This run uses the IHP SG13G2 PDK with a modified .lib file. The gates' delay, capacitance and power values were changed, so the results differ from those of the original IHP SG13G2. The other PDK files (.lef, .gds, wire RC) are unchanged.

`src/rtl/ram_bist.sv`:
```
// March C- style BIST controller driving a single-port synchronous RAM.
// Reports pass/fail plus the address and data of the first mismatch.
module ram_bist #(
    parameter int WIDTH = 4,
    parameter int DEPTH = 16,
    parameter int ADDR  = 4
) (
    input  logic             clk,
    input  logic             rst,
    input  logic             start,
    output logic             WE,
    output logic             RE,
    output logic [ADDR-1:0]  addr,
    output logic [WIDTH-1:0] WD,
    input  logic [WIDTH-1:0] RD,
    output logic             busy,
    output logic             done,
    output logic             pass,
    output logic             fail,
    output logic [ADDR-1:0]  fail_addr,
    output logic [WIDTH-1:0] fail_data
);

    typedef enum logic [2:0] {
        IDLE  = 3'd0,
        WRITE = 3'd1,
        READ  = 3'd2,
        CHECK = 3'd3,
        DONE  = 3'd4
    } state_t;

    localparam logic [ADDR-1:0]  A_ZERO = {ADDR{1'b0}};
    localparam logic [ADDR-1:0]  A_LAST = ADDR'(DEPTH - 1);
    localparam logic [WIDTH-1:0] P0     = {WIDTH{1'b0}};
    localparam logic [WIDTH-1:0] P1     = {WIDTH{1'b1}};
    localparam logic [2:0]       E_LAST = 3'd5;

    state_t          state;
    logic [2:0]      elem;
    logic [ADDR-1:0] acnt;

    logic            at_end_s;
    logic [2:0]      next_elem_s;
    logic [ADDR-1:0] next_first_s;
    logic [ADDR-1:0] step_addr_s;

    // Elements M3..M5 walk the address space downwards.
    function automatic logic descending(input logic [2:0] e);
        return (e >= 3'd3);
    endfunction

    function automatic logic [ADDR-1:0] first_addr(input logic [2:0] e);
        return descending(e) ? A_LAST : A_ZERO;
    endfunction

    function automatic logic [ADDR-1:0] end_addr(input logic [2:0] e);
        return descending(e) ? A_ZERO : A_LAST;
    endfunction

    function automatic logic [WIDTH-1:0] read_pat(input logic [2:0] e);
        return ((e == 3'd2) || (e == 3'd4)) ? P1 : P0;
    endfunction

    function automatic logic [WIDTH-1:0] write_pat(input logic [2:0] e);
        return ((e == 3'd1) || (e == 3'd3)) ? P1 : P0;
    endfunction

    // Address-sequencing helpers for the current march element.
    always_comb begin
        at_end_s     = (acnt == end_addr(elem));
        next_elem_s  = elem + 3'd1;
        next_first_s = first_addr(next_elem_s);
        if (descending(elem)) begin
            step_addr_s = acnt - ADDR'(1);
        end else begin
            step_addr_s = acnt + ADDR'(1);
        end
    end

    // March sequencer with registered RAM strobes and status outputs.
    always_ff @(posedge clk) begin
        if (rst) begin
            state     <= IDLE;
            elem      <= 3'd0;
            acnt      <= A_ZERO;
            WE        <= 1'b0;
            RE        <= 1'b0;
            addr      <= A_ZERO;
            WD        <= P0;
            busy      <= 1'b0;
            done      <= 1'b0;
            pass      <= 1'b0;
            fail      <= 1'b0;
            fail_addr <= A_ZERO;
            fail_data <= P0;
        end else begin
            WE   <= 1'b0;
            RE   <= 1'b0;
            addr <= A_ZERO;
            WD   <= P0;
            done <= 1'b0;
            case (state)
                IDLE: begin
                    if (start) begin
                        state     <= WRITE;
                        elem      <= 3'd0;
                        acnt      <= A_ZERO;
                        WE        <= 1'b1;
                        addr      <= A_ZERO;
                        WD        <= P0;
                        busy      <= 1'b1;
                        pass      <= 1'b0;
                        fail      <= 1'b0;
                        fail_addr <= A_ZERO;
                        fail_data <= P0;
                    end else begin
                        state <= IDLE;
                    end
                end
                WRITE: begin
                    if (at_end_s) begin
                        // Every element after M0 begins with a read.
                        state <= READ;
                        elem  <= next_elem_s;
                        acnt  <= next_first_s;
                        RE    <= 1'b1;
                        addr  <= next_first_s;
                    end else if (elem == 3'd0) begin
                        state <= WRITE;
                        acnt  <= step_addr_s;
                        WE    <= 1'b1;
                        addr  <= step_addr_s;
                        WD    <= P0;
                    end else begin
                        state <= READ;
                        acnt  <= step_addr_s;
                        RE    <= 1'b1;
                        addr  <= step_addr_s;
                    end
                end
                READ: begin
                    state <= CHECK;
                end
                CHECK: begin
                    if (RD != read_pat(elem)) begin
                        state     <= DONE;
                        done      <= 1'b1;
                        busy      <= 1'b0;
                        fail      <= 1'b1;
                        fail_addr <= acnt;
                        fail_data <= RD;
                    end else if (elem == E_LAST) begin
                        if (at_end_s) begin
                            state <= DONE;
                            done  <= 1'b1;
                            busy  <= 1'b0;
                            pass  <= 1'b1;
                        end else begin
                            state <= READ;
                            acnt  <= step_addr_s;
                            RE    <= 1'b1;
                            addr  <= step_addr_s;
                        end
                    end else begin
                        state <= WRITE;
                        WE    <= 1'b1;
                        addr  <= acnt;
                        WD    <= write_pat(elem);
                    end
                end
                DONE: begin
                    state <= IDLE;
                end
                default: begin
                    state <= IDLE;
                    busy  <= 1'b0;
                end
            endcase
        end
    end

endmodule

```
`config.mk`:
```
export PLATFORM = ihp-sg13g2
export DESIGN_NAME = ram_bist
export DESIGN_NICKNAME = d
export VERILOG_FILES = /design/src/rtl/ram_bist.sv
export SDC_FILE = /design/constraint.sdc
export NUM_CORES = 1
export LEC_CHECK = 0
export BUFFER_PORTS_ARGS = -buffer_cell sg13g2_buf_2
export CAP_MARGIN = 15
export CORE_UTILIZATION = 50
export CTS_BUF_LIST = sg13g2_buf_8
export DETAILED_ROUTE_END_ITERATION = 16
export LIB_FILES = /design/modified/sg13g2_stdcell_typ_1p20V_25C.lib
export PLACE_DENSITY = 0.73
export RECOVER_POWER = 100
export SYNTH_ARGS = -nofsm -noshare
export SYNTH_HDL_FRONTEND = slang
export SYNTH_SLANG_ARGS = --single-unit
```
`constraint.sdc`:
```
create_clock -name clk -period 1.3 [get_ports clk]
set_input_delay 0.13 -clock clk [delete_from_list [all_inputs] [get_ports clk]]
set_output_delay 0.13 -clock clk [all_outputs]
set_load 0.005 [all_outputs]
```
`ihp-sg13g2_excerpts/config.mk`:
```
# From ihp-sg13g2/config.mk (excerpt)
# The design's config.mk overrides what is set with ?=.
export DONT_USE_CELLS += \
sg13g2_lgcp_1 \
sg13g2_sighold \
sg13g2_slgcp_1 \
sg13g2_dfrbp_2
export IO_PLACER_V ?= Metal2
export IO_PLACER_H ?= Metal3
export CORE_MARGIN ?= 17.5
export PLACE_DENSITY ?= 0.65
export MIN_ROUTING_LAYER    ?= Metal2
export MAX_ROUTING_LAYER    ?= Metal5
```
`ihp-sg13g2_excerpts/tech.lef`:
```
# From ihp-sg13g2/lef/sg13g2_tech.lef (excerpt)
LAYER Metal1
  TYPE ROUTING ;
  DIRECTION HORIZONTAL ;
  PITCH 0.42 ;
  WIDTH 0.16 ;
END Metal1
LAYER Metal2
  TYPE ROUTING ;
  DIRECTION VERTICAL ;
  PITCH 0.48 ;
  WIDTH 0.20 ;
END Metal2
LAYER Metal3
  TYPE ROUTING ;
  DIRECTION HORIZONTAL ;
  PITCH 0.42 ;
  WIDTH 0.20 ;
END Metal3
LAYER Metal4
  TYPE ROUTING ;
  DIRECTION VERTICAL ;
  PITCH 0.48 ;
  WIDTH 0.20 ;
END Metal4
LAYER Metal5
  TYPE ROUTING ;
  DIRECTION HORIZONTAL ;
  PITCH 0.42 ;
  WIDTH 0.20 ;
END Metal5
# From ihp-sg13g2/lef/sg13g2_stdcell.lef (excerpt)
SITE CoreSite
  CLASS CORE ;
  SIZE 0.48 BY 3.78 ;
END CoreSite
```
`ihp-sg13g2_excerpts/setRC.tcl`:
```
# From ihp-sg13g2/setRC.tcl (excerpt)
# kohm/um and pF/um, for estimates until the routed wires are extracted.
set_layer_rc -layer Metal2 -resistance 2.53519E-03 -capacitance 1.69121E-04
set_layer_rc -layer Metal3 -resistance 1.54329E-03 -capacitance 1.82832E-04
set_layer_rc -layer Metal4 -resistance 6.31424E-04 -capacitance 1.66454E-04
set_layer_rc -layer Metal5 -resistance 6.84051E-04 -capacitance 8.57431E-05
set_wire_rc -signal -resistance 2.07259E-03 -capacitance 1.73072E-04
set_wire_rc -clock -resistance 2.48603E-03 -capacitance 1.44812E-04
```
`ihp-sg13g2_excerpts/modified/cells.lib`:
```
/* modified .lib: these are not the original PDK's values */
/* An excerpt, not the whole library; the values are the modified ones that the flow read. It holds,
   for a selection of cell families, the type with the most total area after synthesis of run 1.
   Some cells of the worst setup path after synthesis of run 1 are included. Delay tables are given
   for some arcs of that path, cut to the rows and columns near its slews and loads. Of an arc's
   conditions, only those that set its delay on the path are kept. Further tables are examples, with
   their first few index points only. Other cells, attributes and tables are omitted. */
/* /design/modified/sg13g2_stdcell_typ_1p20V_25C.lib (modified) */
library (sg13g2_stdcell_typ_1p20V_25C) {
  delay_model : table_lookup;
  capacitive_load_unit (1,pf);
  leakage_power_unit : "1pW";
  time_unit : "1ns";
  voltage_unit : "1V";
  nom_voltage : 1.2;
  power_lut_template (POWER_7x7ds1) {
    variable_1 : input_transition_time;
    variable_2 : total_output_net_capacitance;
  }
  lu_table_template (TIMING_DELAY_7x7ds1) {
    variable_1 : input_net_transition;
    variable_2 : total_output_net_capacitance;
  }
  power_lut_template (passive_POWER_7x1ds1) {
    variable_1 : input_transition_time;
  }
  cell (sg13g2_a21oi_1) {
    area : 9.072;
    cell_leakage_power : 143.096;
    pin (Y) {
      direction : "output";
      function : "!((A1*A2)+B1)";
      internal_power () {
        related_pin : "B1";
        rise_power (POWER_7x7ds1) {
          index_1 ("0.0186, 0.0966, 0.174");
          index_2 ("0.001, 0.0234");
          values ( \
            "0.00357174, 0.00428438", \
            "0.00347707, 0.00388802", \
            "0.00372234, 0.0037661" \
          );
        }
      }
    }
    pin (A1) {
      direction : "input";
      capacitance : 0.0020796;
      rise_capacitance : 0.00206028;
      fall_capacitance : 0.00209892;
    }
    pin (A2) {
      direction : "input";
      capacitance : 0.00210415;
      rise_capacitance : 0.00213612;
      fall_capacitance : 0.00207218;
    }
    pin (B1) {
      direction : "input";
      capacitance : 0.00198602;
      rise_capacitance : 0.00203467;
      fall_capacitance : 0.00193738;
    }
  }
  cell (sg13g2_a21oi_2) {
    area : 14.5152;
    pin (Y) {
      direction : "output";
      function : "!((A1*A2)+B1)";
      timing () {
        related_pin : "A2";
        timing_sense : negative_unate;
        timing_type : combinational;
        cell_fall (TIMING_DELAY_7x7ds1) {
          index_1 ("0.0186, 0.0966, 0.174");
          index_2 ("0.001, 0.0468, 0.078");
          values ( \
            "0.0545716, 0.184819, 0.270767", \
            "0.0920587, 0.234918, 0.321548", \
            "0.116093, 0.278157, 0.368371" \
          );
        }
      }
    }
    pin (A1) {
      direction : "input";
      capacitance : 0.004011;
      rise_capacitance : 0.0039731;
      fall_capacitance : 0.00404889;
    }
    pin (A2) {
      direction : "input";
      capacitance : 0.00419539;
      rise_capacitance : 0.00425824;
      fall_capacitance : 0.00413255;
    }
    pin (B1) {
      direction : "input";
      capacitance : 0.00389168;
      rise_capacitance : 0.00398934;
      fall_capacitance : 0.00379401;
    }
  }
  cell (sg13g2_and3_1) {
    area : 12.7008;
    cell_leakage_power : 133.462;
    pin (X) {
      direction : "output";
      function : "(A*B*C)";
      timing () {
        related_pin : "A";
        timing_sense : positive_unate;
        timing_type : combinational;
        cell_rise (TIMING_DELAY_7x7ds1) {
          index_1 ("0.0186, 0.0966, 0.174");
          index_2 ("0.001, 0.0234");
          values ( \
            "0.0925974, 0.170473", \
            "0.125351, 0.203753", \
            "0.149194, 0.229177" \
          );
        }
      }
    }
    pin (A) {
      direction : "input";
      capacitance : 0.00238358;
      rise_capacitance : 0.00237688;
      fall_capacitance : 0.00239026;
    }
    pin (B) {
      direction : "input";
      capacitance : 0.00236355;
      rise_capacitance : 0.00240314;
      fall_capacitance : 0.00232395;
    }
    pin (C) {
      direction : "input";
      capacitance : 0.00237113;
      rise_capacitance : 0.00242201;
      fall_capacitance : 0.00232025;
    }
  }
  cell (sg13g2_buf_1) {
    area : 7.2576;
    cell_leakage_power : 89.3568;
    pin (X) {
      direction : "output";
      function : "A";
    }
    pin (A) {
      direction : "input";
      capacitance : 0.00237656;
      rise_capacitance : 0.00240737;
      fall_capacitance : 0.00234575;
    }
  }
  cell (sg13g2_buf_4) {
    area : 14.5152;
    pin (X) {
      direction : "output";
      function : "A";
      timing () {
        related_pin : "A";
        timing_sense : positive_unate;
        timing_type : combinational;
        cell_fall (TIMING_DELAY_7x7ds1) {
          index_1 ("0.0186, 0.0966");
          index_2 ("0.001, 0.0936, 0.156");
          values ( \
            "0.0499557, 0.101317, 0.129647", \
            "0.0798761, 0.132044, 0.1605" \
          );
        }
      }
    }
    pin (A) {
      direction : "input";
      capacitance : 0.00388726;
      rise_capacitance : 0.00405216;
      fall_capacitance : 0.00372237;
    }
  }
  cell (sg13g2_dfrbpq_1) {
    area : 48.9888;
    cell_leakage_power : 678.986;
    pin (Q) {
      direction : "output";
      function : "IQ";
      timing () {
        related_pin : "CLK";
        timing_sense : non_unate;
        timing_type : rising_edge;
        cell_fall (TIMING_DELAY_7x7ds1) {
          index_1 ("0.0186, 0.0966, 0.174");
          index_2 ("0.001, 0.0234, 0.039");
          values ( \
            "0.128057, 0.173568, 0.202297", \
            "0.159272, 0.204888, 0.23373", \
            "0.180257, 0.225849, 0.25466" \
          );
        }
      }
    }
    pin (CLK) {
      direction : "input";
      capacitance : 0.00293586;
      rise_capacitance : 0.00314751;
      fall_capacitance : 0.00268893;
      internal_power () {
        rise_power (passive_POWER_7x1ds1) {
          index_1 ("0.0186, 0.0966");
          values ( \
            "0.0165702, 0.0159907" \
          );
        }
      }
    }
    pin (D) {
      direction : "input";
      capacitance : 0.0015048;
      rise_capacitance : 0.0014941;
      fall_capacitance : 0.0015155;
    }
    pin (RESET_B) {
      direction : "input";
      capacitance : 0.00539186;
      rise_capacitance : 0.00540239;
      fall_capacitance : 0.00538308;
    }
    ff (IQ,IQN) {
      clear : "RESET_B'";
      clocked_on : "CLK";
      next_state : "D";
    }
  }
  cell (sg13g2_inv_1) {
    area : 5.4432;
    cell_leakage_power : 58.593;
    pin (Y) {
      direction : "output";
      function : "!(A)";
      timing () {
        related_pin : "A";
        timing_sense : negative_unate;
        timing_type : combinational;
        cell_rise (TIMING_DELAY_7x7ds1) {
          index_1 ("0.0186, 0.0966");
          index_2 ("0.001, 0.0234, 0.039");
          values ( \
            "0.0195365, 0.0806521, 0.12173", \
            "0.0378417, 0.12101, 0.163725" \
          );
        }
      }
    }
    pin (A) {
      direction : "input";
      capacitance : 0.00240866;
      rise_capacitance : 0.00245213;
      fall_capacitance : 0.0023652;
    }
  }
  cell (sg13g2_mux2_1) {
    area : 18.144;
    cell_leakage_power : 204.461;
    pin (X) {
      direction : "output";
      function : "(!S*A0)+(S*A1)";
      timing () {
        related_pin : "A0";
        timing_sense : positive_unate;
        timing_type : combinational;
        cell_rise (TIMING_DELAY_7x7ds1) {
          index_1 ("0.0186, 0.0966");
          index_2 ("0.001, 0.0234");
          values ( \
            "0.0598771, 0.1134", \
            "0.0867929, 0.140568" \
          );
        }
      }
    }
    pin (A0) {
      direction : "input";
      capacitance : 0.00247469;
      rise_capacitance : 0.00251248;
      fall_capacitance : 0.00243689;
    }
    pin (A1) {
      direction : "input";
      capacitance : 0.0025673;
      rise_capacitance : 0.00260494;
      fall_capacitance : 0.00252966;
    }
    pin (S) {
      direction : "input";
      capacitance : 0.00449478;
      rise_capacitance : 0.00453597;
      fall_capacitance : 0.00445359;
    }
  }
  cell (sg13g2_nand2_1) {
    area : 7.2576;
    cell_leakage_power : 95.0574;
    pin (Y) {
      direction : "output";
      function : "!(A*B)";
      timing () {
        related_pin : "A";
        timing_sense : negative_unate;
        timing_type : combinational;
        cell_rise (TIMING_DELAY_7x7ds1) {
          index_1 ("0.0186, 0.0966");
          index_2 ("0.001, 0.0234");
          values ( \
            "0.0179472, 0.0686196", \
            "0.0345274, 0.102315" \
          );
        }
      }
    }
    pin (A) {
      direction : "input";
      capacitance : 0.00239532;
      rise_capacitance : 0.00242994;
      fall_capacitance : 0.0023607;
    }
    pin (B) {
      direction : "input";
      capacitance : 0.00247184;
      rise_capacitance : 0.0025697;
      fall_capacitance : 0.00237397;
    }
  }
  cell (sg13g2_nor2_1) {
    area : 7.2576;
    cell_leakage_power : 57.2172;
    pin (Y) {
      direction : "output";
      function : "!(A+B)";
      internal_power () {
        related_pin : "B";
        rise_power (POWER_7x7ds1) {
          index_1 ("0.0186, 0.0966, 0.174");
          index_2 ("0.001, 0.0234, 0.039");
          values ( \
            "0.00208262, 0.00247215, 0.00247449", \
            "0.00200484, 0.002236, 0.00226911", \
            "0.00214851, 0.00221537, 0.00223312" \
          );
        }
      }
    }
    pin (A) {
      direction : "input";
      capacitance : 0.00231092;
      rise_capacitance : 0.00228926;
      fall_capacitance : 0.00233258;
    }
    pin (B) {
      direction : "input";
      capacitance : 0.00221849;
      rise_capacitance : 0.00227451;
      fall_capacitance : 0.00216246;
    }
  }
  cell (sg13g2_nor3_2) {
    area : 16.3296;
    pin (Y) {
      direction : "output";
      function : "!(A+B+C)";
      timing () {
        related_pin : "C";
        timing_sense : negative_unate;
        timing_type : combinational;
        cell_rise (TIMING_DELAY_7x7ds1) {
          index_1 ("0.0186, 0.0966");
          index_2 ("0.001, 0.0468, 0.078");
          values ( \
            "0.0402792, 0.220568, 0.33996", \
            "0.0604888, 0.24607, 0.366086" \
          );
        }
      }
    }
    pin (A) {
      direction : "input";
      capacitance : 0.00437736;
      rise_capacitance : 0.00432737;
      fall_capacitance : 0.00442736;
    }
    pin (B) {
      direction : "input";
      capacitance : 0.00437137;
      rise_capacitance : 0.00437011;
      fall_capacitance : 0.00437261;
    }
    pin (C) {
      direction : "input";
      capacitance : 0.00423461;
      rise_capacitance : 0.00436479;
      fall_capacitance : 0.00410441;
    }
  }
  cell (sg13g2_o21ai_1) {
    area : 9.072;
    cell_leakage_power : 86.1152;
    pin (Y) {
      direction : "output";
      function : "!((A1+A2)*B1)";
      timing () {
        related_pin : "A2";
        timing_sense : negative_unate;
        timing_type : combinational;
        cell_rise (TIMING_DELAY_7x7ds1) {
          index_1 ("0.0186, 0.0966");
          index_2 ("0.001, 0.0234");
          values ( \
            "0.0812925, 0.300746", \
            "0.122177, 0.350269" \
          );
        }
      }
    }
    pin (A1) {
      direction : "input";
      capacitance : 0.00310183;
      rise_capacitance : 0.00318705;
      fall_capacitance : 0.00301661;
    }
    pin (A2) {
      direction : "input";
      capacitance : 0.00307335;
      rise_capacitance : 0.00324534;
      fall_capacitance : 0.00290137;
    }
    pin (B1) {
      direction : "input";
      capacitance : 0.00295286;
      rise_capacitance : 0.00303565;
      fall_capacitance : 0.00287007;
    }
  }
  cell (sg13g2_or2_1) {
    area : 9.072;
    cell_leakage_power : 130.98;
    pin (X) {
      direction : "output";
      function : "(A+B)";
      timing () {
        related_pin : "A";
        timing_sense : positive_unate;
        timing_type : combinational;
        cell_rise (TIMING_DELAY_7x7ds1) {
          index_1 ("0.0186, 0.0966");
          index_2 ("0.001, 0.0234, 0.039");
          values ( \
            "0.071022, 0.15415, 0.208875", \
            "0.117848, 0.201635, 0.256428" \
          );
        }
      }
    }
    pin (A) {
      direction : "input";
      capacitance : 0.00261688;
      rise_capacitance : 0.00260686;
      fall_capacitance : 0.00262688;
    }
    pin (B) {
      direction : "input";
      capacitance : 0.00243495;
      rise_capacitance : 0.0024899;
      fall_capacitance : 0.00237999;
    }
  }
  cell (sg13g2_tiehi) {
    area : 7.2576;
    cell_leakage_power : 58.6468;
    pin (L_HI) {
      direction : "output";
      function : "1";
    }
  }
  cell (sg13g2_xnor2_1) {
    area : 14.5152;
    cell_leakage_power : 288.255;
    pin (Y) {
      direction : "output";
      function : "!(A^B)";
      timing () {
        related_pin : "A";
        timing_sense : positive_unate;
        timing_type : combinational;
        when : "B";
        cell_fall (TIMING_DELAY_7x7ds1) {
          index_1 ("0.0186, 0.0966, 0.174");
          index_2 ("0.001, 0.0234");
          values ( \
            "0.0548186, 0.129322", \
            "0.0821852, 0.156844", \
            "0.100234, 0.175261" \
          );
        }
      }
    }
    pin (A) {
      direction : "input";
      capacitance : 0.00494718;
      rise_capacitance : 0.00497638;
      fall_capacitance : 0.00491797;
    }
    pin (B) {
      direction : "input";
      capacitance : 0.00447771;
      rise_capacitance : 0.00449646;
      fall_capacitance : 0.00445897;
    }
  }
}
```
Results with the modified .lib:
# Cells and area after synthesis of run 1, for the excerpt's cell types
# synth_cell_usage
cell	n	area_um2
dfrbpq_1	29	1420.7
a21oi_1	29	263.1
nor2_1	24	174.2
nand2_1	15	108.9
o21ai_1	11	99.8
buf_1	10	72.6
inv_1	9	49.0
or2_1	5	45.4
xnor2_1	3	43.5
and3_1	3	38.1
buf_4	2	29.0
mux2_1	1	18.1
nor3_2	1	16.3
a21oi_2	1	14.5
tiehi	1	7.3
types not in the excerpt (17)	59	636.5
all cells	203	3036.9

# Worst setup path after synthesis of run 1, arc by arc
# Ideal clock, no wire load.
# synth_path_start
path_kind	flip-flop to flip-flop
launch_clock_arrival_ns	0.0000
# synth_path_arcs
cell	pins	edges	input_transition_ns	fanout	load_pF	arc_delay_ns	t_out_ns
dfrbpq_1	CLK to Q	rise to fall	0.0000	7	0.0193	0.1578	0.1578
xnor2_1	A to Y	fall to fall	0.0556	2	0.0055	0.0829	0.2408
o21ai_1	A2 to Y	fall to rise	0.0439	2	0.0068	0.1524	0.3932
a21oi_2	A2 to Y	rise to fall	0.1475	3	0.0076	0.1302	0.5234
buf_4	A to X	fall to fall	0.0751	10	0.0230	0.0840	0.6074
a221oi_1	A1 to Y	fall to rise	0.0273	2	0.0039	0.1819	0.7893
a21oi_1	A2 to Y	rise to fall	0.1598	1	0.0041	0.1391	0.9284
nor3_2	C to Y	fall to rise	0.0811	1	0.0015	0.0585	0.9868
# synth_path_end
arrival_time_ns	0.9868
required_time_ns	1.1960
setup_slack_ns	0.2092

Results with the modified .lib:
==> implementation parameters, run 1 <==
Parameter                              Value

Routing
  Metal4 routed wirelength ... 127 um
  Avg WL per Cell ... roughly 20 um
  Post-route ant nets ... 0
  Via density ... 5.69
  DRC violations left ... 0
  Highest layer used for signal routing ... Metal4
  Number of iterations in the first detailed-routing pass ... 4
  Initial DRC count ... 133
  Via total after detailed routing ... 1623
  Total wire length after detailed routing ... 5790 um
  Routed length on Metal3 ... ~2700 um
  Routed length on Metal2 ... a little under 3000 um

Synth
  Sequential element share of the synthesized area ... 46.8%
  Top flip-flop cell by instance count after synthesis ... sg13g2_dfrbpq_1
  Number of warnings printed during yosys synthesis ... 1
  Most area-consuming cells after synthesis ... sg13g2_dfrbpq_1 (47%), sg13g2_a21oi_1 (8.7%), sg13g2_nor2_1 (5.7%)
  Gate count of the mapped netlist ... 203
  Cell type with the highest aggregate area in the netlist ... sg13g2_dfrbpq_1
  Synthesized area ... about 3000 sq um
  Top-area cell type share of the netlist area ... 46.8%
  Avg Inst Size Synth ... 15.0 sq um
  Number of distinct library cells after synthesis ... 32
  Post-synthesis sequential element count ... 29
  List of most frequent post-synthesis cells ... sg13g2_a21oi_1 (29), sg13g2_dfrbpq_1 (29), sg13g2_nor2_1 (24), sg13g2_nand2_1 (15), sg13g2_o21ai_1 (11)

STA
  Worst-margin pin slew ... 0.213 ns
  Fmax ... ~0.84 GHz
  Unrepaired setup endpoints after global routing ... no
  Post-Route Setup TNS ... 0 ns
  Max Transition Viols Final ... 0
  Setup slack of the critical path after layout ... 0.110 ns
  Number of max-fanout violations in the final report ... 0
  Final number of hold-violating endpoints ... 0
  Final Setup Violations ... 0
  Layout Skew ... 0.00217 ns
  Share of the cycle needed by the critical path after routing ... 91.6%
  Worst max-slew margin expressed relative to the limit ... 91.5%
  Clock period minus final worst setup slack ... 1.19 ns

Critical path
  Max Fanout on Critical Path ... 8
  Data required time of the worst path ... roughly 1.3 ns
  Setup CP Type ... reg -> reg
  Sort of element at the start of the critical path ... flop
  CP Data Arrival Time ... 1.22 ns
  Worst Setup End Kind ... flop

Place
  Total half-perimeter wirelength after legalization and detailed placement ... roughly 4500 um
  Last weighted congestion value of the routability-driven placer ... 0.481
  Quantity of I/O buffers inserted on ports ... 28
  Setup WS pre-CTS ... 0.0989 ns

Power and ir drop
  Leak Pwr ... 0.145 uW
  Overall power consumption ... around 3000 uW
  Power density of the placed cells ... 784 nW/um^2
  Worst voltage drop across the vdd grid ... between 6 and 7 mV

Clock network
  H-Tree Level Count ... 3
  Num CTS Buffers ... 9
  Later-pin clock latency in the skew report ... 0.13 ns
  # clock sinks ... 29
  Number of hold buffers added after CTS ... 0
  Master cell of the clock root buffer ... sg13g2_buf_8
  CTS tree ... done
  Clock-pin slew reported for the worst setup and hold paths after clock tree synthesis ... 0.02 ns
  Number of buffers between clock root and the deepest sink ... 2

Global routing
  Initial antenna violation count ... 0
  Maximum number of pins on one net before global-route repair ... 9
  Global-route wire length before repair ... 9880 um
  Total overflow reported by the global router ... 0
  GRT Overall Usage ... 7.06%
  Vias in the first global route ... 1716

Die
  Core outline area ... roughly 5800 sq um
  Tapcells ... 0
  Number of rows in the core area ... 20
  Die extent in x ... 113 um
  I/O pin cnt ... 29
  Height of the chip ... roughly 110 um
  Die footprint ... 12800 sq um
  Initial core utilization ... 52.0%

Finish
  Net count reported at finish ... 291
  P&R area growth vs syn ... 24.4%
  Number of filler instances in the final layout ... 327
  Layout cell share with drive strength beyond 1 ... 8.07%
  Total inserted antenna cells ... 0

Job
  Number of max-cap violations ... 0

Worst hold path
  Hold WC Path Type ... in -> reg

Status
  Run status ... finished clean
## layer usage
metal	vias to the layer above	track usage (%)
Metal5	-	0
Metal4	0	0.0760
Metal3	26	11.1
Metal2	726	17.9
Metal1	871	-
## metrics by stage
stage,cell area [sq um],cells,hold slack [ns],util [%]
floorplan,3240,231,0.254,-
global placement,3590,271,0.256,61.4
detailed placement,3590,271,0.259,61.4
CTS,3820,283,0.165,65.3
global route,3780,285,0.167,64.7
finish,3780,285,0.162,64.7
## worst max-delay path: stages (launching register included)
cell and delay, ns:
sg13g2_dfrbpq_1 0.16, sg13g2_buf_4 0.08, sg13g2_nor4_2 0.21, sg13g2_nand3_1 0.16
sg13g2_a221oi_1 0.26, sg13g2_a21oi_1 0.15, sg13g2_nor3_2 0.07
## flip-flops by register name, indices dropped and copies added (netlist names)
name,flops
RE,1
WD,1
WE,1
acnt,4
addr,4
busy,1
done,1
elem,3
fail,1
fail_addr,4
fail_data,4
pass,1
state,3
## cells in the final DEF (no fill, tap or decap), types with 2 or more instances in the layout
master	count
sg13g2_a21o_1	2
sg13g2_a21oi_1	29
sg13g2_a221oi_1	4
sg13g2_a22oi_1	10
sg13g2_and2_1	2
sg13g2_and3_1	2
sg13g2_buf_1	47
sg13g2_buf_2	7
sg13g2_buf_8	9
sg13g2_dfrbpq_1	28
sg13g2_inv_1	12
sg13g2_nand2_1	15
sg13g2_nand2b_1	7
sg13g2_nand3_1	10
sg13g2_nand3b_1	3
sg13g2_nand4_1	3
sg13g2_nor2_1	24
sg13g2_nor2b_1	3
sg13g2_nor3_1	7
sg13g2_nor4_1	2
sg13g2_o21ai_1	11
sg13g2_or2_1	5
sg13g2_tiehi	29
sg13g2_xnor2_1	3
## layout make-up
class                           instances  area (sq um)  area share [%]
Clock buffer                            9           212            5.62
Clock inverter                          3          16.3           0.432
Inverter                                9          49.0            1.30
Multi-Input combinational cell        151          1450            38.4
Sequential cell                        29          1420            37.6
Tie cell                               29           210            5.57
Timing Repair Buffer                   55           419            11.1
## what timing repair did
item	4_1_cts	5_1_grt
setup endpoints to repair	0	5
resized for setup	0	2
setup buffers	0	2
## report_power, final
group | switching [uW] | internal, uW | total [uW]
sequential | 8.96 | 1860 | 1870
combinational | 101 | 80.6 | 181
clock | 267 | 648 | 914
## final timing paths
check	cells after the start	slack (ns)	start	end
hold / removal	2	0.16	rst	busy
hold reg to reg	2	0.26	busy	busy
setup reg to reg	6	0.11	acnt[2]	busy
setup / recovery	6	0.11	acnt[2]	busy
## kinds of logic after synthesis
logic type	Yosys count	synth area share [%]
AOI/OAI and AO/OA	57	18.7
xor gates and xnor gates	4	1.91
and+or+nand+nor	89	26.5
buffers and inverters	22	5.26
DFF	29	46.8
other	1	0.239
muxes	1	0.597
No activity file was read; power rests on OpenSTA's default activity.
==> run 2: changes to the inputs <==
--- a/config.mk
+++ b/config.mk
@@ -11,8 +11,9 @@
 export CTS_BUF_LIST = sg13g2_buf_8
 export DETAILED_ROUTE_END_ITERATION = 16
 export LIB_FILES = /design/modified/sg13g2_stdcell_typ_1p20V_25C.lib
-export PLACE_DENSITY = 0.73
+export PLACE_DENSITY = 0.84
 export RECOVER_POWER = 100
+export SETUP_SLACK_MARGIN = 0.05
 export SYNTH_ARGS = -nofsm -noshare
 export SYNTH_HDL_FRONTEND = slang
 export SYNTH_SLANG_ARGS = --single-unit
Results with the modified .lib:
==> implementation parameters, run 2 (synthesis results as in run 1) <==
Parameter                              Value

Finish
  End-of-flow core utilization ... 66.1% (was 64.7%)
  Final cell count without fillers ... 287 (was 285)
  Net count reported at finish ... 293 (was 291)
  Number of filler instances in the final layout ... 310 (was 327)
  Most common cell after layout, fill and taps aside ... sg13g2_buf_1 (unchanged)
  Most used cells in the layout excluding fill and tap cells ... sg13g2_buf_1 (44), sg13g2_tiehi (29), sg13g2_dfrbpq_1 (27) (was sg13g2_buf_1 (47), sg13g2_tiehi (29), sg13g2_a21oi_1 (29))
  Multi-input gate area in the final layout ... 1480 sq um (was 1450 sq um)
  Post-layout instance area ... 3860 sq um (was 3780 sq um)
  P&R area growth vs syn ... 27.1% (was 24.4%)
  Layout cell share with drive strength beyond 1 ... 12.2% (was 8.07%)
  Total inserted antenna cells ... 0 (unchanged)
  Sequential cell area ... 1420 sq um (about the same)

Die
  Number of rows in the core area ... 20 (unchanged)
  Die extent in x ... 113 um (unchanged)
  Tapcells ... 0 (unchanged)
  I/O pin cnt ... 29 (unchanged)
  Height of the chip ... 113 um (unchanged)
  Initial core utilization ... 52.0% (unchanged)
  Die footprint ... 12800 sq um (unchanged)
  Core outline area ... 5840 sq um (unchanged)

Critical path
  Data required time of the worst path ... 1.33 ns (about the same)
  Max Fanout on Critical Path ... 5 (was 8)
  Setup CP Type ... reg -> reg (unchanged)
  Worst Setup End Kind ... flop (unchanged)
  CP Data Arrival Time ... 1.25 ns (was 1.22 ns)
  Sort of element at the start of the critical path ... flop (unchanged)

Clock network
  Number of buffers between clock root and the deepest sink ... 2 (unchanged)
  Master cell of the clock root buffer ... sg13g2_buf_8 (unchanged)
  Number of hold buffers added after CTS ... 0 (unchanged)
  CTS tree ... done (unchanged)
  Num CTS Buffers ... 9 (unchanged)
  Clock-pin slew reported for the worst setup and hold paths after clock tree synthesis ... 0.02 ns (about the same)
  H-Tree Level Count ... 3 (unchanged)
  # clock sinks ... 29 (unchanged)
  Later-pin clock latency in the skew report ... 0.13 ns (about the same)

Place
  Total half-perimeter wirelength after legalization and detailed placement ... 4610 um (was 4470 um)
  Post-Place Cells ... 266 (was 271)
  Quantity of I/O buffers inserted on ports ... 28 (unchanged)
  Last weighted congestion value of the routability-driven placer ... 0.494 (was 0.481)
  Post-Place Cell Area ... 3550 sq um (was 3590 sq um)

Routing
  Via total after detailed routing ... 1679 (was 1623)
  DRC violations left ... 0 (unchanged)
  Post-route ant nets ... 0 (unchanged)
  Avg WL per Cell ... 21.1 um (was 20.3 um)
  Metal4 routed wirelength ... 299 um (was 127 um)
  Number of iterations in the first detailed-routing pass ... 4 (unchanged)
  Routed length on Metal3 ... 2610 um (was 2680 um)
  Initial DRC count ... 111 (was 133)
  Total wire length after detailed routing ... 6050 um (was 5790 um)
  Via density ... 5.85 (was 5.69)
  Routed length on Metal2 ... 3140 um (was 2980 um)

Global routing
  Global-route wire length before repair ... 9690 um (was 9880 um)
  GRT Overall Usage ... 6.99% (was 7.06%)
  Initial antenna violation count ... 0 (unchanged)
  Vias in the first global route ... 1633 (was 1716)
  Total overflow reported by the global router ... 0 (unchanged)
  Maximum number of pins on one net before global-route repair ... 9 (unchanged)

Job
  Number of max-cap violations ... 0 (unchanged)

Power and ir drop
  Overall power consumption ... 2970 uW (was 2960 uW)
  Leak Pwr ... 0.145 uW (about the same)
  Power density of the placed cells ... 770 nW/um^2 (was 784 nW/um^2)
  Worst voltage drop across the vdd grid ... 10.6 mV (was 6.56 mV)

STA
  Fmax ... 0.821 GHz (was 0.840 GHz)
  Final Setup Violations ... 0 (unchanged)
  Unrepaired setup endpoints after global routing ... yes (was no)
  Final number of hold-violating endpoints ... 0 (unchanged)
  Worst max-slew margin expressed relative to the limit ... 91.6% (was 91.5%)
  Max Transition Viols Final ... 0 (unchanged)
  Share of the cycle needed by the critical path after routing ... 93.7% (was 91.6%)
  Clock period minus final worst setup slack ... 1.22 ns (was 1.19 ns)
  Number of max-fanout violations in the final report ... 0 (unchanged)
  Layout Skew ... 0.000902 ns (was 0.00217 ns)
  Worst-margin pin slew ... 0.210 ns (was 0.213 ns)
  Tightest hold margin ... 0.163 ns (was 0.162 ns)

Worst hold path
  Hold WC Path Type ... in -> reg (unchanged)

Status
  Run status ... finished clean (unchanged)
run 2: final timing paths:
check	start	endpoint	slack [ns]	cells after the start
worst min-delay path	rst	acnt[2]	0.16	2
worst max register to register	elem[1]	busy	0.08	6
worst max-delay path	elem[1]	busy	0.08	6
worst min register to register	fail_data[1]	fail_data[1]	0.27	2
run 2: critical path, cell delays in order (launching register included):
cell and delay, ns:
sg13g2_dfrbpq_2 0.16, sg13g2_xnor2_1 0.09, sg13g2_o21ai_1 0.18, sg13g2_a21oi_2 0.17
sg13g2_a221oi_1 0.26, sg13g2_a21oi_1 0.17, sg13g2_nor3_2 0.09
run 2: area by class of cell:
| cell class | count | area share [%] |
|---|---|---|
| Clock inverter | 3 | 0.423 |
| Tie cell | 29 | 5.45 |
| Multi-Input combinational cell | 151 | 38.4 |
| Sequential cell | 29 | 36.9 |
| Clock buffer | 9 | 5.50 |
| Inverter | 9 | 1.27 |
| Timing Repair Buffer | 57 | 12.1 |
run 2: power by group:
group	internal, uW	switching (uW)	total [uW]
logic	91.9	103	195
registers	1860	13.5	1870
clock network	647	257	904
total	2600	374	2970
run 2: repair_timing:
action / CTS / global route
pin swaps: 5 / 12
gates resized for setup: 2 / 13
setup endpoints to repair: 5 / 18
setup buffers: 2 / 7
run 2: stage by stage:
step | setup TNS [ns] | setup slack (ns)
2_1_floorplan | 0 | 0.209
3_3_place_gp | 0 | 0.0791
3_5_place_dp | 0 | 0.0426
4_1_cts | 0 | 0.0454
5_1_grt | -0.0243 | -0.0169
6_report | 0 | 0.0817
run 2: metal layers:
| layer | up-vias | track usage [%] | part of all wire (%) |
|---|---|---|---|
| Metal1 | 872 | - | - |
| Metal2 | 745 | 18.2 | 52 |
| Metal3 | 62 | 10.6 | 43 |
| Metal4 | 0 | 0.0760 | 4.9 |
| Metal5 | - | 0 | 0 |
==> run 3: changes to the inputs <==
--- a/config.mk
+++ b/config.mk
@@ -5,7 +5,7 @@
 export SDC_FILE = /design/constraint.sdc
 export NUM_CORES = 1
 export LEC_CHECK = 0
-export BUFFER_PORTS_ARGS = -buffer_cell sg13g2_buf_2
+export BUFFER_PORTS_ARGS = -buffer_cell sg13g2_buf_4
 export CAP_MARGIN = 15
 export CORE_UTILIZATION = 50
 export CTS_BUF_LIST = sg13g2_buf_8
Results with the modified .lib:
==> implementation parameters, run 3 (synthesis results as in run 1) <==
Parameter                              Value

Status
  Run status ... finished clean (unchanged)

STA
  Worst max-slew margin expressed relative to the limit ... 91.2% (was 91.6%)
  Unrepaired setup endpoints after global routing ... yes (unchanged)
  Final Setup Violations ... 0 (unchanged)
  Layout Skew ... 0.00126 ns (was 0.000902 ns)
  Final number of hold-violating endpoints ... 0 (unchanged)
  Setup slack of the critical path after layout ... 0.0649 ns (was 0.0817 ns)
  Worst-margin pin slew ... 0.222 ns (was 0.210 ns)
  Share of the cycle needed by the critical path after routing ... 95.0% (was 93.7%)
  Post-Route Setup TNS ... 0 ns (unchanged)
  Number of max-fanout violations in the final report ... 0 (unchanged)
  Fmax ... 0.810 GHz (was 0.821 GHz)
  Max Transition Viols Final ... 0 (unchanged)
  Clock period minus final worst setup slack ... 1.24 ns (was 1.22 ns)

Critical path
  Data required time of the worst path ... 1.32 ns (was 1.33 ns)
  CP Data Arrival Time ... 1.26 ns (was 1.25 ns)
  End of the worst register-to-register path ... busy (unchanged)
  Sort of element at the start of the critical path ... flop (unchanged)
  Worst path buffer plus inverter count ... 1 (was 0)
  Register-to-Register Setup Slack ... 0.06 ns (was 0.08 ns)
  Max Fanout on Critical Path ... 3 (was 5)
  Worst path top cell family by delay ... compound AO/OA/AOI/OAI gates (unchanged)
  Reg2reg start ... elem[2] (was elem[1])
  Worst Setup End Kind ... flop (unchanged)
  Setup CP Type ... reg -> reg (unchanged)
  Number of cells on the worst reg-to-reg path ... 7 (was 6)
  Critical path cell sequence ... xnor2_1 > o21ai_1 > a21oi_2 > buf_2 > a221oi_1 > a21oi_1 > nor3_2 (was xnor2_1 > o21ai_1 > a21oi_2 > a221oi_1 > a21oi_1 > nor3_2)
  Slowest CP cell ... sg13g2_a221oi_1 (unchanged)
  Slowest cell delay on critical path ... 0.21 ns (was 0.26 ns)

Place
  Quantity of I/O buffers inserted on ports ... 28 (unchanged)
  Setup WS pre-CTS ... 0.0627 ns (was 0.0426 ns)
  Post-Place Cell Area ... 3740 sq um (was 3550 sq um)
  Last weighted congestion value of the routability-driven placer ... 0.491 (was 0.494)
  Total half-perimeter wirelength after legalization and detailed placement ... 4520 um (was 4610 um)
  Post-Place Cells ... 272 (was 266)

Routing
  Via total after detailed routing ... 1703 (was 1679)
  Avg WL per Cell ... 20.2 um (was 21.1 um)
  Post-route ant nets ... 0 (unchanged)
  Initial DRC count ... 116 (was 111)
  Number of iterations in the first detailed-routing pass ... 4 (unchanged)
  Total wire length after detailed routing ... 5950 um (was 6050 um)
  DRC violations left ... 0 (unchanged)
  Via density ... 5.79 (was 5.85)

Die
  Die footprint ... 12800 sq um (unchanged)
  Core outline area ... 5840 sq um (unchanged)
  I/O pin cnt ... 29 (unchanged)
  Number of rows in the core area ... 20 (unchanged)
  Height of the chip ... 113 um (unchanged)
  Die extent in x ... 113 um (unchanged)
  Tapcells ... 0 (unchanged)
  Initial core utilization ... 52.0% (unchanged)

Power and ir drop
  Power density of the placed cells ... 732 nW/um^2 (was 770 nW/um^2)
  Combinational group share of total power ... 6.9% (was 6.6%)
  Int Pwr ... 2600 uW (about the same)
  Leak Pwr ... 0.133 uW (was 0.145 uW)
  Worst voltage drop across the vdd grid ... 6.22 mV (was 10.6 mV)
  Part of the total power dissipated in the clock network ... 30.5% (was 30.4%)
  Switching part of the total power ... 12.6% (about the same)
  Net Switching ... 377 uW (was 374 uW)
  Portion of total power attributed to sequential cells ... 62.6% (was 63.0%)

Clock network
  Later-pin clock latency in the skew report ... 0.13 ns (about the same)
  # clock sinks ... 29 (unchanged)
  Clock-pin slew reported for the worst setup and hold paths after clock tree synthesis ... 0.02 ns (about the same)
  Master cell of the clock root buffer ... sg13g2_buf_8 (unchanged)
  Number of hold buffers added after CTS ... 0 (unchanged)
  Number of buffers between clock root and the deepest sink ... 2 (unchanged)
  Num CTS Buffers ... 9 (unchanged)
  CTS tree ... done (unchanged)
  H-Tree Level Count ... 3 (unchanged)

Worst hold path
  Hold WC Path Type ... in -> reg (unchanged)
  Hold-critical path depth ... 2 (unchanged)
  End point of the worst hold path ... busy (was acnt[2])
  Hold Path Origin ... rst (unchanged)

Finish
  Layout cell share with drive strength beyond 1 ... 9.52% (was 12.2%)
  Number of filler instances in the final layout ... 293 (was 310)
  Post-layout instance area ... 4070 sq um (was 3860 sq um)
  Final cell count without fillers ... 294 (was 287)
  Most used cells in the layout excluding fill and tap cells ... sg13g2_buf_1 (32), sg13g2_tiehi (29), sg13g2_dfrbpq_1 (28) (was sg13g2_buf_1 (44), sg13g2_tiehi (29), sg13g2_dfrbpq_1 (27))
  End-of-flow core utilization ... 69.7% (was 66.1%)
  Most common cell after layout, fill and taps aside ... sg13g2_buf_1 (unchanged)
  Net count reported at finish ... 300 (was 293)
  P&R area growth vs syn ... 34.1% (was 27.1%)
  Total inserted antenna cells ... 0 (unchanged)

Job
  Number of max-cap violations ... 0 (unchanged)

Global routing
  Global-route wire length before repair ... 9770 um (was 9690 um)
  Total overflow reported by the global router ... 0 (unchanged)
  GRT Overall Usage ... 6.96% (was 6.99%)
  Vias in the first global route ... 1687 (was 1633)
  Initial antenna violation count ... 0 (unchanged)
  Maximum number of pins on one net before global-route repair ... 9 (unchanged)
run 3: cell types whose count changed in the layout (fill, tap and decap cells not counted), sizes merged:
cell	delta
dlygate4sd2	+22
buf	-15
run 3: power groups by stage:
stage               sequential [uW]  combinational, uW  clock [uW]
detailed placement             1880                195           0
finish                         1870                205         909
CTS                            1870                196         929
floorplan                      1880                119           0
global placement               1880                193           0
global route                   1870                228         969
run 3: what timing repair did:
item                                    CTS  global route
endpoints found under the setup margin    0             9
setup buffers                             0            10
gates resized for setup                   0             7
run 3: stage by stage:
| stage | hold slack, ns | power, uW |
|---|---|---|
| floorplan | 0.254 | 2000 |
| global placement | 0.260 | 2070 |
| detailed placement | 0.267 | 2070 |
| CTS | 0.127 | 2990 |
| global route | 0.118 | 3070 |
| finish | 0.129 | 2980 |
run 3: worst max path at each step:
stage            start  endpoint  slack (ns)  depth (start not counted)
2_1_floorplan  elem[1]      busy        0.21                          7
3_3_place_gp     RD[3]   addr[0]        0.09                          7
3_5_place_dp     RD[2]   addr[0]        0.06                          7
4_1_cts        elem[2]      busy        0.06                          7
5_1_grt        elem[1]      busy       0.008                          7
6_report       elem[2]      busy        0.06                          7
run 3: routing by layer:
layer / routed length [um] / GRT usage [%] / part of all wire [%]
Metal5: 0 / 0 / 0
Metal4: 411 / 0.0760 / 6.9
Metal3: 2670 / 11.2 / 45
Metal2: 2870 / 17.3 / 48
run 3: cell type report:
class / count / area, sq um / share of cell area (%)
flip-flops and latches: 29 / 1420 / 34.9
multi-input cells: 151 / 1470 / 36.2
repair buffers: 64 / 689 / 16.9
tie cells: 29 / 210 / 5.17
clock inverters: 3 / 16.3 / 0.401
clock buffers: 9 / 212 / 5.21
inverters: 9 / 49.0 / 1.20
